**src/rtl/edge_event_arbiter.sv**
```systemverilog
`default_nettype none
// +-----------------------------------------------------------------------------+
// | Module   : edge_event_arbiter                                                |
// | Purpose  : per-channel rising-edge detection with pending flags, serialised  |
// |            onto one valid/ready event port by a round-robin arbiter.         |
// | Option   : define EDGE_ARB_OVF_EN to add sticky per-channel overflow flags.  |
// | Revision : 1.0                                                               |
// +-----------------------------------------------------------------------------+
module edge_event_arbiter #(
  parameter int N    = 4,
  parameter int ID_W = 2
) (
  input  logic            clk,
  input  logic            rst,
  input  logic [N-1:0]    level_i,
  input  logic            evt_ready_i,
  output logic            evt_valid_o,
  output logic [ID_W-1:0] evt_id_o,
  output logic [N-1:0]    pending_o
`ifdef EDGE_ARB_OVF_EN
  ,
  output logic [N-1:0]    ovf_o
`endif
);

  typedef enum logic [1:0] {
    DET_ZERO = 2'd0,
    DET_EDG  = 2'd1,
    DET_ONE  = 2'd2
  } det_state_e;

  typedef enum logic {
    ARB_IDLE  = 1'b0,
    ARB_OFFER = 1'b1
  } arb_state_e;

  localparam logic [ID_W-1:0] c_LAST_RST = ID_W'(N - 1);

  logic [N-1:0]    w_tick;
  logic [N-1:0]    w_hs;
  logic [N-1:0]    pending_q;
  logic [N-1:0]    pending_d;
  arb_state_e      arb_q;
  logic            evt_valid_q;
  logic [ID_W-1:0] evt_id_q;
  logic [ID_W-1:0] last_q;
  logic [ID_W-1:0] w_sel_id;
  int              w_best_dist;

  for (genvar gi = 0; gi < N; gi++) begin : g_det
    det_state_e det_q;
    det_state_e det_d;

    always_comb begin
      det_d = DET_ZERO;
      case (det_q)
        DET_ZERO:         det_d = level_i[gi] ? DET_EDG : DET_ZERO;
        DET_EDG, DET_ONE: det_d = level_i[gi] ? DET_ONE : DET_ZERO;
        default:          det_d = DET_ZERO;
      endcase
    end

    always_ff @(posedge clk or posedge rst) begin
      if (rst) begin
        det_q <= DET_ZERO;
      end else begin
        det_q <= det_d;
      end
    end

    assign w_tick[gi] = (det_q == DET_EDG);
    assign w_hs[gi]   = evt_valid_q & evt_ready_i & (evt_id_q == ID_W'(gi));
  end

  // A fresh tick outranks the clear so an edge landing on the handshake is kept.
  assign pending_d = w_tick | (pending_q & ~w_hs);

  always_ff @(posedge clk or posedge rst) begin
    if (rst) begin
      pending_q <= '0;
    end else begin
      pending_q <= pending_d;
    end
  end

  // Distance 0 is the channel just after last_q; the nearest pending one wins.
  always_comb begin
    w_sel_id    = '0;
    w_best_dist = N;
    for (int j = 0; j < N; j++) begin
      if (pending_q[j] && (((j + N - 1 - int'(last_q)) % N) < w_best_dist)) begin
        w_best_dist = (j + N - 1 - int'(last_q)) % N;
        w_sel_id    = ID_W'(j);
      end
    end
  end

  always_ff @(posedge clk or posedge rst) begin
    if (rst) begin
      arb_q       <= ARB_IDLE;
      evt_valid_q <= 1'b0;
      evt_id_q    <= '0;
      last_q      <= c_LAST_RST;
    end else begin
      case (arb_q)
        ARB_IDLE: begin
          if (|pending_q) begin
            evt_id_q    <= w_sel_id;
            evt_valid_q <= 1'b1;
            arb_q       <= ARB_OFFER;
          end
        end
        ARB_OFFER: begin
          if (evt_ready_i) begin
            evt_valid_q <= 1'b0;
            last_q      <= evt_id_q;
            arb_q       <= ARB_IDLE;
          end
        end
        default: begin
          evt_valid_q <= 1'b0;
          arb_q       <= ARB_IDLE;
        end
      endcase
    end
  end

  assign evt_valid_o = evt_valid_q;
  assign evt_id_o    = evt_id_q;
  assign pending_o   = pending_q;

`ifdef EDGE_ARB_OVF_EN
  logic [N-1:0] ovf_q;
  logic [N-1:0] ovf_d;

  assign ovf_d = ovf_q | (w_tick & pending_q & ~w_hs);

  always_ff @(posedge clk or posedge rst) begin
    if (rst) begin
      ovf_q <= '0;
    end else begin
      ovf_q <= ovf_d;
    end
  end

  assign ovf_o = ovf_q;
`endif

endmodule
`default_nettype wire

```
**config.mk**
```make
export PLATFORM = asap7
export DESIGN_NAME = edge_event_arbiter
export DESIGN_NICKNAME = d
export VERILOG_FILES = /design/src/rtl/edge_event_arbiter.sv
export SDC_FILE = /design/constraint.sdc
export NUM_CORES = 1
export LEC_CHECK = 0
export BUFFER_PORTS_ARGS = -buffer_cell BUFx2_ASAP7_75t_R
export CORE_ASPECT_RATIO = 1.1
export CORE_MARGIN = 1.2
export CORE_UTILIZATION = 30
export CORNER = WC
export DETAILED_ROUTE_END_ITERATION = 12
export SLEW_MARGIN = 20
export SYNTH_ARGS = -nofsm -noshare
export SYNTH_HDL_FRONTEND = slang
export SYNTH_SLANG_ARGS = --single-unit
```
**constraint.sdc**
```tcl
# times in ps, capacitances in fF
create_clock -name clk -period 380 [get_ports clk]
set_input_delay 57 -clock clk [delete_from_list [all_inputs] [get_ports clk]]
set_output_delay 57 -clock clk [all_outputs]
set_load 10 [all_outputs]
```
After elaboration in Yosys (flattened, before gate mapping)
Index checks and enable logic that the tools add are counted.
{"block": "totals", "reg_bits": 18, "in_bits": 7, "out_inout_bits": 7, "wordCells": 88}
{"block": "op_classes", "n_addsub": 4, "magnitude_cmp": 4, "eq_ne": 13, "n_mux": 24, "bitwise": 13, "n_reduce_logical": 21}
{"cell": "$lt 3x32->1", "n": 3}
{"cell": "$mux 32", "n": 3}
{"cell": "$pmux 2 s2", "n": 4}
{"cell": "$reduce_or 2->1", "n": 8}
{"cell": "$eq 2x2->1 const B", "n": 6}
{"cell": "$mux 2", "n": 6}
{"cell": "$sub 3x2->4 const A", "n": 3}
{"cell": "$eq 2x1->1 const B", "n": 5}
{"cell": "$logic_not 2->1", "n": 5}
{"cell": "$and 1x1->1", "n": 9}
{"cell": "$mux 1", "n": 9}
{"cell": "$reduce_and 2->1", "n": 3}
{"cell": "$and 4x4->4", "n": 1}
{"cell": "$logic_and 1x1->1", "n": 4}
{"cell": "$lt 3x4->1 const B", "n": 1}
{"cell": "$ne 2x2->1 const B", "n": 2}
{"cell": "$not 4->4", "n": 1}
{"cell": "$or 4x4->4", "n": 1}
{"cell": "$pmux 1 s2", "n": 2}
{"cell": "$reduce_or 4->1", "n": 1}
{"cell": "$sub 2x2->3 const A", "n": 1}
{"cell": "$not 1->1", "n": 1}

Depth between registers and ports, before layout
Gate-level depths: netlist (run 1).
{"block": "depth", "ltp_word": 15, "depth_mapped": 5, "mapped_depth_nobuf": 4}

Worst setup path before layout (run 1)
No wires, ideal clock.
{"block": "synth_timing", "path_type": "register -> register", "startpoint": "register pending_q[1], in the netlist pending_o[1]", "endpoint": "register evt_id_q[0], in the netlist evt_id_o[0]", "setup_time_ps": 11.9, "arrival_time_ps": 320.4, "required_time_ps": 368.1, "path_slack_ps": 47.7, "stages_incl_launch_ff": 5, "path_buffers": 0, "synth_period_minus_slack_ps": 332.3, "path_cell_list": "DFFASRHQNx1 INVx2 OA211x2 OR3x1 OA21x2"}
{"block": "synth_between", "elab_chain_cells": 8, "word_cells_on_any_way": 12, "cone_classes": "2 x order compare; 5 x mux; 5 x reduce/logical"}
{"item": "start, declared", "line": "41", "source": "logic [N-1:0] pending_q;"}
{"item": "start signal, assigned", "line": "82", "source": "pending_q <= pending_d;"}
{"item": "$logic_and 1x1->1", "line": "91", "source": "if (pending_q[j] && (((j + N - 1 - int'(last_q)) % N) < w_best_dist)) begin"}
{"item": "$mux 32", "line": "91"}
{"item": "$lt 3x32->1", "line": "91"}
{"item": "$logic_and 1x1->1", "line": "91"}
{"item": "$mux 32", "line": "91"}
{"item": "$lt 3x32->1", "line": "91"}
{"item": "$logic_and 1x1->1", "line": "91"}
{"item": "$mux 2", "line": "91"}
{"item": "end signal, assigned", "line": "108", "source": "evt_id_q <= w_sel_id;"}
{"item": "end, declared", "line": "45", "source": "logic [ID_W-1:0] evt_id_q;"}
Several ways; a longest one is shown, not always the timed one.
A chain may end at the register's enable or synchronous reset.

Final worst setup path (run 1)
{"block": "layout_timing", "startpoint": "register evt_id_q[0], in the netlist evt_id_o[0]", "endpoint": "output port evt_id_o[0]"}
{"item": "end, declared", "line": "18", "source": "output logic [ID_W-1:0] evt_id_o,"}
No word-level cell between the ends.

==> load_flow_metrics.sql, run 1 <==
INSERT INTO impl_metrics (metric_group, metric, value, unit) VALUES
('outcome', 'outcome', 'finished, final reports clean', ''),
('critical_path', 'reg2reg_to', 'evt_id_o[0]$_DFFE_PP0P_', ''),
('synth', 'synthArstFlopShare', '1.000', ''),
('floorplan', 'pin_count', '14', ''),
('drt', 'ant_nets', '0', ''),
('critical_path', 'required', '323', 'ps'),
('hold_path', 'hold_path_startpoint', 'level_i[0]', ''),
('critical_path', 'timing.reg2reg.setup_slack', '56', 'ps'),
('placement', 'dpl_cell_area', '15.41', 'µm²'),
('critical_path', 'reg2regPathDepth', '4', ''),
('synth', 'synthXorXnorAreaFrac', '0.05176', ''),
('run', 'maxCapViolCount', '0', ''),
('clock_tree', 'cts_sinks', '18', ''),
('floorplan', 'placeable_area', '39.19', 'µm²'),
('drt', 'vias_per_cell', '5.012', ''),
('critical_path', 'worstPathCellList', 'INVx1 > BUFx2', ''),
('timing', 'finalWorstPathRequiredPeriod', '361.2', 'ps'),
('clock_tree', 'cts_inserted_buffers', '3', ''),
('layout', 'drive_above_1_share', '0.3565', ''),
('drt', 'drc_errors', '0', ''),
('floorplan', 'initial_utilization', '0.3162', ''),
('clock_tree', 'post_cts_resized', '0', ''),
('timing', 'setup_total_neg_slack', '0', 'ps'),
('clock_tree', 'cts-root-buf', 'BUFx2_ASAP7_75t_R', ''),
('power', 'fin_total_pwr', '0.2153', 'mW'),
('timing', 'setup_slack', '18.83', 'ps'),
('synth', 'synth_area_leaders', 'DFFASRHQNx1_ASAP7_75t_R, AND3x1_ASAP7_75t_R, XOR2x2_ASAP7_75t_R', ''),
('power', 'vdd_drop_max', '2.102', 'mV'),
('timing', 'timing_worst_slew_pin_value', '180.7', 'ps'),
('critical_path', 'startpoint_type', 'flip-flop', ''),
('synth', 'synth_compound_area_frac', '0.1694', ''),
('drt', 'detail_route.wl_per_cell', '1.362', 'µm'),
('layout', 'n_fill_cell', '210', ''),
('drt', 'route.top_layer_used', 'M5', ''),
('timing', 'hold_viol_final', '0', ''),
('global_route', 'grtUsageTotal', '0.04018', ''),
('timing', 'finalCritPeriodShare', '0.9505', ''),
('critical_path', 'crit_path_max_fanout', '4', ''),
('floorplan', 'dieArea', '77.95', 'µm²'),
('clock_tree', 'clock_tree.htree_level_count', '1', ''),
('clock_tree', 'cts_tree', 'built', ''),
('floorplan', 'die_height', '9.141', 'µm'),
('drt', 'vias', '817', ''),
('synth', 'yosys_warnings', '1', ''),
('drt', 'first_iter_violations', '6', ''),
('synth', 'synth_most_common_cell', 'DFFASRHQNx1_ASAP7_75t_R', ''),
('timing', 'skew', '6.011', 'ps'),
('timing', 'final-max-slew-violation-count', '0', ''),
('global_route', 'vias_in_the_first_global_route', '767', ''),
('synth', 'postSynthAreaPerCell', '0.1569', 'µm²'),
('floorplan', 'die_width', '8.528', 'µm'),
('drt', 'firstDrtPassIters', '3', ''),
('layout', 'post-route-cell-area', '15.95', 'µm²'),
('timing', 'max-slew-margin-rel', '0.4352', ''),
('placement', 'gpl.final_weighted_congestion', '0.4843', ''),
('synth', 'ys_seq_elements', '18', ''),
('global_route', 'pin_count_of_the_biggest_net_entering_global_routing', '14', ''),
('clock_tree', 'clock_transition_at_the_registers_of_the_reported_paths', '47', 'ps'),
('hold_path', 'hp-class', 'in -> reg', ''),
('synth', 'netlist_instances', '79', ''),
('placement', 'placed_wire_length_estimate', '171', 'µm'),
('critical_path', 'critPathLaunch', 'evt_id_o[0]$_DFFE_PP0P_', ''),
('timing', 'max_clock_freq', '2.769', 'GHz'),
('synth', 'most_frequent_cells_after_synthesis', 'DFFASRHQNx1_ASAP7_75t_R, INVx1_ASAP7_75t_R, AND3x1_ASAP7_75t_R', ''),
('hold_path', 'holdPathEnd', 'g_det[0].det_q[0]$_DFF_PP0_', ''),
('hold_path', 'min_delay_path_depth', '2', ''),
('layout', 'num_antenna_cells', '0', ''),
('critical_path', 'timing.setup.critical_path_class', 'reg -> out', ''),
('drt', 'wl_m3', '98', 'µm'),
('clock_tree', 'post-cts-setup-buffers', '0', ''),
('power', 'power.density', '13500', 'nW/µm²');
==> per-stage QoR <==
stage / hold slack [ps] / utilization / std cells
global placement: 87.72 / 0.3932 / 157
CTS: 3.779 / 0.4033 / 161
global route: 1.334 / 0.4070 / 163
floorplan: 48.96 / - / 96
finish: 7.695 / 0.4070 / 163
detailed placement: 87.89 / 0.3932 / 157
==> worst max path at each step <==
stage,to,slack [ps]
floorplan,evt_id_o[0]$_DFFE_PP0P_,48
global placement,evt_id_o[1]$_DFFE_PP0P_,73
detailed placement,evt_id_o[1]$_DFFE_PP0P_,65
CTS,evt_id_o[1],19
global route,evt_id_o[1],5
finish,evt_id_o[0],19
==> where the power goes <==
group | switching, mW | internal, mW | total (mW)
Sequential | 0.0193 | 0.0634 | 0.0828
Clock | 0.0135 | 0.0133 | 0.0267
Combinational | 0.0622 | 0.0435 | 0.106
Total | 0.0950 | 0.120 | 0.215
==> layer usage <==
| metal | GRT usage | vias to the layer above |
|---|---|---|
| M7 | 0 | - |
| M5 | 0.01431 | 0 |
| M6 | 0 | 0 |
| M1 | - | 314 |
| M4 | 0.02695 | 9 |
| M2 | 0.09706 | 456 |
| M3 | 0.06282 | 38 |
==> logic make-up after synthesis <==
group | after synthesis
xor+xnor | 4
other cells | 1
simple gates | 22
compound gates | 18
buf+inv | 16
flops | 18
==> layout make-up <==
type                            instances  area [µm²]  area share
Inverter                               15      0.6998     0.04388
Timing Repair Buffer                   16       1.166     0.07313
Clock buffer                            4      0.3937     0.02468
Sequential cell                        18       6.823      0.4278
Multi-Input combinational cell         44       4.680      0.2934
Tie cell                               18      0.7873     0.04936
Tap cell                               48       1.400     0.08775
==> cell usage in the layout, fill, tap and decap left out, drive strengths merged <==
cell type,synthesis,layout
AND2,5,5
AND3,10,10
AND4,1,1
AO21,3,3
AO22,1,1
AOI22,1,1
BUF,1,20
DFFASRHQN,18,18
INV,15,15
NAND2,3,3
OA21,5,5
OA211,3,3
OAI21,1,1
OAI22,4,4
OR2,1,1
OR3,2,2
TIEHI,1,18
XOR2,4,4
==> sequential cells by signal, summed over array words and instances, names as in the netlist <==
register and cells:
arb_q 1, g_det.det_q 8, last_q 2, evt_valid_o 1, pending_o 4, evt_id_o 2
==> what timing repair did <==
item	in CTS	in global routing
hold endpoints to repair	0	2
hold buffers	0	2
setup endpoints to repair	0	0
==> critical path: cells and delay by family (launching register included) <==
| family | cells | cell delay (ps) |
|---|---|---|
| DFF | 1 | 121 |
| buffers and inverters | 2 | 115 |
Power figures use the tool's default switching activity.
==> inputs of run 2 (changes only) <==
CORE_UTILIZATION = 55   (was 30)
PLACE_DENSITY = 0.79   (was not set)
==> run 2 against run 1 <==
  * Combinational power barely moved
  * Maximum frequency rose by 1.7%
  * Wire length is 12% lower
  * Non-clock buffer count down 2
  * Critical path type unchanged
  * Cell area is 4.6% lower
  * Hold slack improved by 1.3 ps
  * Critical endpoint unchanged
==> load_flow_metrics.sql, run 2 (synthesis results as in run 1) <==
INSERT INTO impl_metrics (metric_group, metric, value, unit) VALUES
('floorplan', 'die_width', '6.925', 'µm'),
('floorplan', 'dieArea', '51.09', 'µm²'),
('layout', 'finish.utilization', '0.7399', ''),
('drt', 'firstDrtPassIters', '2', ''),
('clock_tree', 'post-cts-setup-buffers', '0', ''),
('clock_tree', 'ctsLongestPathBuffers', '2', ''),
('timing', 'timing_worst_slew_pin_value', '164.0', 'ps'),
('placement', 'placed_cells_incl_taps', '143', ''),
('critical_path', 'arrival', '298', 'ps'),
('layout', 'layout_common_cells', 'DFFASRHQNx1_ASAP7_75t_R, TIEHIx1_ASAP7_75t_R, BUFx2_ASAP7_75t_R', ''),
('run', 'maxCapViolCount', '0', ''),
('global_route', 'vias_in_the_first_global_route', '800', ''),
('timing', 'final-max-slew-violation-count', '0', ''),
('timing', 'setup_total_neg_slack', '0', 'ps'),
('clock_tree', 'clk_latency', '64', 'ps'),
('timing', 'max_clock_freq', '2.815', 'GHz'),
('global_route', 'busiest_layer', 'M3', ''),
('power', 'power_switching_share', '0.4516', ''),
('drt', 'first_iter_violations', '20', ''),
('power', 'vdd_drop_max', '4.297', 'mV'),
('placement', 'dpl_cell_area', '15.00', 'µm²'),
('critical_path', 'cp-end-kind', 'primary output', ''),
('placement', 'gpl.final_weighted_congestion', '0.4846', ''),
('timing', 'rsz_0062_raised_after_global_routing', 'false', ''),
('layout', 'largest_register_ffs', '8', ''),
('drt', 'ant_nets', '0', ''),
('global_route', 'grtUsageTotal', '0.05366', ''),
('floorplan', 'die_height', '7.378', 'µm'),
('power', 'fin_total_pwr', '0.2064', 'mW'),
('timing', 'max-slew-margin-rel', '0.4875', ''),
('global_route', 'global_route.usage.m2', '0.1041', ''),
('clock_tree', 'cts-root-buf', 'BUFx2_ASAP7_75t_R', ''),
('critical_path', 'required', '323', 'ps'),
('outcome', 'outcome', 'finished, final reports clean', ''),
('timing', 'hold_viol_final', '0', ''),
('floorplan', 'placeable_area', '20.57', 'µm²'),
('timing', 'skew', '5.109', 'ps'),
('critical_path', 'timing.setup.critical_path_class', 'reg -> out', ''),
('floorplan', 'initial_utilization', '0.6024', ''),
('power', 'power.net_switching', '0.09320', 'mW'),
('power', 'share_clk_of_total_power', '0.089', ''),
('drt', 'drc_errors', '0', ''),
('floorplan', 'rows', '17', ''),
('clock_tree', 'cts_sinks', '18', ''),
('clock_tree', 'clock_transition_at_the_registers_of_the_reported_paths', '43', 'ps'),
('clock_tree', 'cts_inserted_buffers', '3', ''),
('critical_path', 'crit_path_max_fanout', '4', ''),
('layout', 'final_cell_count_no_fill', '146', ''),
('timing', 'finalWorstPathRequiredPeriod', '355.2', 'ps'),
('critical_path', 'startpoint_type', 'flip-flop', ''),
('global_route', 'global_route_wire_length_before_repair', '345', 'µm'),
('global_route', 'pin_count_of_the_biggest_net_entering_global_routing', '13', ''),
('placement', 'io_buffers', '13', ''),
('layout', 'post-route-cell-area', '15.22', 'µm²'),
('global_route', 'gr-usage-m4', '0.01515', ''),
('layout', 'syn_to_final_growth', '22.82', '%'),
('power', 'power.density', '13560', 'nW/µm²'),
('placement', 'placed_wire_length_estimate', '161.5', 'µm'),
('layout', 'drive_above_1_share', '0.3393', ''),
('timing', 'finalCritPeriodShare', '0.9347', ''),
('layout', 'nNetsFinal', '121', ''),
('drt', 'vias', '812', ''),
('clock_tree', 'post_cts_resized', '0', ''),
('drt', 'detail_route.wl_per_cell', '1.342', 'µm'),
('global_route', 'grt.m3_usage', '0.1157', ''),
('power', 'internal_power', '0.1131', 'mW'),
('layout', 'num_antenna_cells', '0', ''),
('power', 'seqPwrFrac', '0.400', ''),
('layout', 'registers.top_by_ff_count', 'g_det.det_q', ''),
('clock_tree', 'clock_tree.htree_level_count', '1', ''),
('global_route', 'global_route.overflow_total', '0', ''),
('clock_tree', 'cts_tree', 'built', ''),
('drt', 'vias_per_cell', '5.562', ''),
('power', 'power.combinational.fraction', '0.511', ''),
('timing', 'setup_viol', '0', ''),
('power', 'power.static_leakage', '122.1', 'nW'),
('drt', 'wirelength', '196', 'µm'),
('hold_path', 'hp-class', 'in -> reg', ''),
('floorplan', 'pin_count', '14', ''),
('clock_tree', 'ctsHoldBuffers', '0', '');
-- run 2: cell count changes in the layout (fill, tap and decap cells not counted), sizes merged --
cell,delta
BUF,-3
-- run 2: critical path, cell delays in order (launching register included) --
cell and delay [ps]:
DFFASRHQNx1_ASAP7_75t_R 119, INVx1_ASAP7_75t_R 44, BUFx2_ASAP7_75t_R 69
-- run 2: worst paths after layout --
check                      slack (ps)                    start  depth (start not counted)                     endpoint
min                                 9              evt_ready_i                          2              arb_q$_DFF_PP0_
max reg2reg                        62   pending_o[1]$_DFF_PP0_                          4      evt_id_o[0]$_DFFE_PP0P_
max in group asynchronous         240                      rst                          3  g_det[3].det_q[0]$_DFF_PP0_
min in group asynchronous          22                      rst                          2  g_det[1].det_q[0]$_DFF_PP0_
min reg2reg                        87          arb_q$_DFF_PP0_                          1              arb_q$_DFF_PP0_
max                                25  evt_id_o[0]$_DFFE_PP0P_                          2                  evt_id_o[0]
-- run 2: cell type report --
type                            instances  area [µm²]
Clock buffer                            3      0.2187
Tie cell                               18      0.7873
Sequential cell                        18       6.823
Multi-Input combinational cell         44       4.680
Timing Repair Buffer                   14       1.021
Tap cell                               34      0.9914
Fill cell                             111       5.351
Inverter                               15      0.6998
-- run 2: per-stage QoR --
step	hold WS [ps]	worst slack, ps
2_1_floorplan	48.96	47.68
3_3_place_gp	86.58	73.70
3_5_place_dp	86.49	70.97
4_1_cts	7.760	23.64
5_1_grt	7.449	13.97
6_report	8.988	24.82
-- run 2: power by group through the flow --
stage	sequential, mW	combinational, mW	clock (mW)
final	0.0826	0.105	0.0184
after floorplan	0.0806	0.0935	0
after CTS	0.0825	0.106	0.0188
after detailed placement	0.0838	0.105	0
after global routing	0.0842	0.110	0.0199
after global placement	0.0832	0.104	0
-- run 2: routing by layer --
layer | routed length (µm) | up-vias
M1 | - | 309
M2 | 71 | 438
M3 | 98 | 53
M4 | 15 | 12
M5 | 10 | 0
M6 | 0 | 0
M7 | 0 | -
==> inputs of run 3 (changes only) <==
CORE_UTILIZATION = 50   (was 55)
PLACE_DENSITY = 0.75   (was 0.79)
clock period = 320 ps   (was 380 ps; I/O delays follow)
==> run 3 against run 2 <==
  * Global-route usage increased by 0.39 points
  * Die area increased by 6.6%
  * Final cell count increased by 11%
  * Critical path depth unchanged
  * Clock power increased by 71%
  * Hold slack got worse by 6.9 ps
  * Clock-buffer cell count increased by 1
  * Combinational power increased by 44%
  * Total power increased by 34%
  * Sequential share of layout area decreased by 3.8 points
  * Cell area increased by 9.2%
==> load_flow_metrics.sql, run 3 (synthesis results as in run 1) <==
INSERT INTO impl_metrics (metric_group, metric, value, unit) VALUES
('clock_tree', 'clock_transition_at_the_registers_of_the_reported_paths', '48', 'ps'),
('critical_path', 'required', '272', 'ps'),
('critical_path', 'crit_path_max_fanout', '4', ''),
('layout', 'finish.utilization', '0.7280', ''),
('global_route', 'vias_in_the_first_global_route', '903', ''),
('layout', 'layout_commonest_cell', 'BUFx2_ASAP7_75t_R', ''),
('timing', 'worst_hold_slack', '2.113', 'ps'),
('global_route', 'global_route.overflow_total', '0', ''),
('hold_path', 'hp-class', 'in -> reg', ''),
('outcome', 'outcome', 'finished, final reports clean', ''),
('floorplan', 'die_width', '7.146', 'µm'),
('timing', 'timing_worst_slew_pin_value', '138.4', 'ps'),
('timing', 'hold_viol_final', '0', ''),
('clock_tree', 'cts_tree', 'built', ''),
('timing', 'rsz_0062_raised_after_global_routing', 'false', ''),
('global_route', 'pin_count_of_the_biggest_net_entering_global_routing', '11', ''),
('drt', 'wirelength', '223', 'µm'),
('clock_tree', 'clock_tree.htree_level_count', '1', ''),
('power', 'fin_total_pwr', '0.2758', 'mW'),
('drt', 'vias', '865', ''),
('timing', 'max_clock_freq', '3.236', 'GHz'),
('clock_tree', 'clk_latency', '66', 'ps'),
('layout', 'layout_common_cells', 'BUFx2_ASAP7_75t_R, DFFASRHQNx1_ASAP7_75t_R, TIEHIx1_ASAP7_75t_R', ''),
('clock_tree', 'cts-root-buf', 'BUFx2_ASAP7_75t_R', ''),
('floorplan', 'rows', '18', ''),
('critical_path', 'reg2regPathDepth', '5', ''),
('placement', 'placed_wire_length_estimate', '167.1', 'µm'),
('run', 'maxCapViolCount', '0', ''),
('layout', 'drive_above_1_share', '0.4286', ''),
('timing', 'setup_total_neg_slack', '0', 'ps'),
('hold_path', 'holdPathEnd', 'g_det[2].det_q[0]$_DFF_PP0_', ''),
('drt', 'first_iter_violations', '32', ''),
('drt', 'firstDrtPassIters', '4', ''),
('layout', 'registers.top_by_ff_count', 'g_det.det_q', ''),
('layout', 'num_antenna_cells', '0', ''),
('layout', 'post-route-cell-area', '16.62', 'µm²'),
('timing', 'final-max-slew-violation-count', '0', ''),
('power', 'vdd_drop_max', '8.298', 'mV'),
('layout', 'syn_to_final_growth', '34.12', '%'),
('drt', 'vias_per_cell', '5.340', ''),
('global_route', 'global_route_wire_length_before_repair', '392', 'µm'),
('drt', 'drc_errors', '0', ''),
('critical_path', 'startpoint_type', 'flip-flop', ''),
('placement', 'gpl.final_weighted_congestion', '0.4748', ''),
('clock_tree', 'cts_inserted_buffers', '3', ''),
('timing', 'max-slew-margin-rel', '0.5676', ''),
('hold_path', 'hold_path_startpoint', 'level_i[2]', ''),
('critical_path', 'timing.reg2reg.setup_slack', '16', 'ps'),
('clock_tree', 'cts_sinks', '18', ''),
('power', 'power.static_leakage', '147.8', 'nW'),
('layout', 'final_cell_count_no_fill', '162', ''),
('placement', 'placed_cells_incl_taps', '147', ''),
('layout', 'n_fill_cell', '122', ''),
('placement', 'io_buffers', '13', ''),
('timing', 'setup_viol', '0', ''),
('floorplan', 'initial_utilization', '0.5428', ''),
('floorplan', 'placeable_area', '22.83', 'µm²'),
('critical_path', 'r2r_start', 'pending_o[0]$_DFF_PP0_', ''),
('floorplan', 'die_height', '7.621', 'µm'),
('placement', 'post-place-ws', '18.91', 'ps'),
('hold_path', 'min_delay_path_depth', '2', ''),
('critical_path', 'timing.setup.critical_path_class', 'reg -> out', ''),
('drt', 'detail_route.wl_per_cell', '1.377', 'µm'),
('critical_path', 'cp-end-kind', 'primary output', ''),
('floorplan', 'pin_count', '14', ''),
('layout', 'largest_register_ffs', '8', ''),
('drt', 'ant_nets', '0', ''),
('layout', 'nNetsFinal', '134', ''),
('timing', 'finalCritPeriodShare', '0.9656', ''),
('timing', 'skew', '6.141', 'ps'),
('timing', 'setup_slack', '11.00', 'ps'),
('floorplan', 'dieArea', '54.46', 'µm²'),
('clock_tree', 'ctsLongestPathBuffers', '2', ''),
('global_route', 'grtUsageTotal', '0.05756', ''),
('critical_path', 'reg2reg_to', 'evt_valid_o$_DFFE_PP0P_', ''),
('placement', 'dpl_cell_area', '15.24', 'µm²'),
('critical_path', 'arrival', '261', 'ps'),
('power', 'power.density', '16600', 'nW/µm²'),
('timing', 'finalWorstPathRequiredPeriod', '309.0', 'ps');
==> run 3: changes by cell type in the layout (fill, tap and decap cells not counted), sizes merged <==
| cell | delta |
|---|---|
| BUF | +14 |
==> run 3: power by group <==
| group | total, mW | switching, mW | internal (mW) |
|---|---|---|---|
| clock | 0.0314 | 0.0157 | 0.0157 |
| sequential | 0.0938 | 0.0185 | 0.0752 |
| combinational | 0.151 | 0.0842 | 0.0664 |
| total | 0.276 | 0.118 | 0.157 |
==> run 3: how the worst max path moves through the flow <==
| stage | from | end | slack (ps) | cells after the start |
|---|---|---|---|---|
| finish | pending_o[1]$_DFF_PP0_ | pending_o[1] | 11 | 2 |
| global route | pending_o[1]$_DFF_PP0_ | pending_o[1] | 1 | 2 |
| CTS | pending_o[1]$_DFF_PP0_ | pending_o[1] | 0.2 | 2 |
| detailed placement | pending_o[2]$_DFF_PP0_ | evt_valid_o$_DFFE_PP0P_ | 19 | 4 |
| global placement | pending_o[2]$_DFF_PP0_ | evt_valid_o$_DFFE_PP0P_ | 23 | 4 |
| floorplan | pending_o[1]$_DFF_PP0_ | evt_id_o[0]$_DFFE_PP0P_ | -2 | 4 |
==> run 3: worst max-delay path, cell delays in order (launching register included) <==
cell and delay (ps):
DFFASRHQNx1_ASAP7_75t_R 123, INVx3_ASAP7_75t_R 22, BUFx3_ASAP7_75t_R 49
==> run 3: timing repair <==
item	4_1_cts	5_1_grt
hold endpoints to repair	3	1
gates resized for setup	2	8
pin swaps	0	0
hold buffers	3	1
setup buffers	8	0
setup endpoints to repair	6	8
==> run 3: area by class of cell <==
| type | count | area [µm²] | area share |
|---|---|---|---|
| Sequential cell | 18 | 6.823 | 0.4105 |
| Multi-Input combinational cell | 44 | 4.680 | 0.2816 |
| Tie cell | 18 | 0.7873 | 0.04737 |
| Clock buffer | 4 | 0.3937 | 0.02368 |
| Timing Repair Buffer | 27 | 2.129 | 0.1281 |
| Inverter | 15 | 0.7582 | 0.04561 |
| Tap cell | 36 | 1.050 | 0.06316 |
==> run 3: layer usage <==
metal	vias to the layer above	part of all wire	wire length [µm]	track usage
M4	8	0.090	20	0.02080
M7	-	0	0	0
M2	481	0.33	74	0.1172
M5	0	0.027	6	0.02176
M3	40	0.55	122	0.1207
M6	0	0	0	0
M1	336	-	-	-
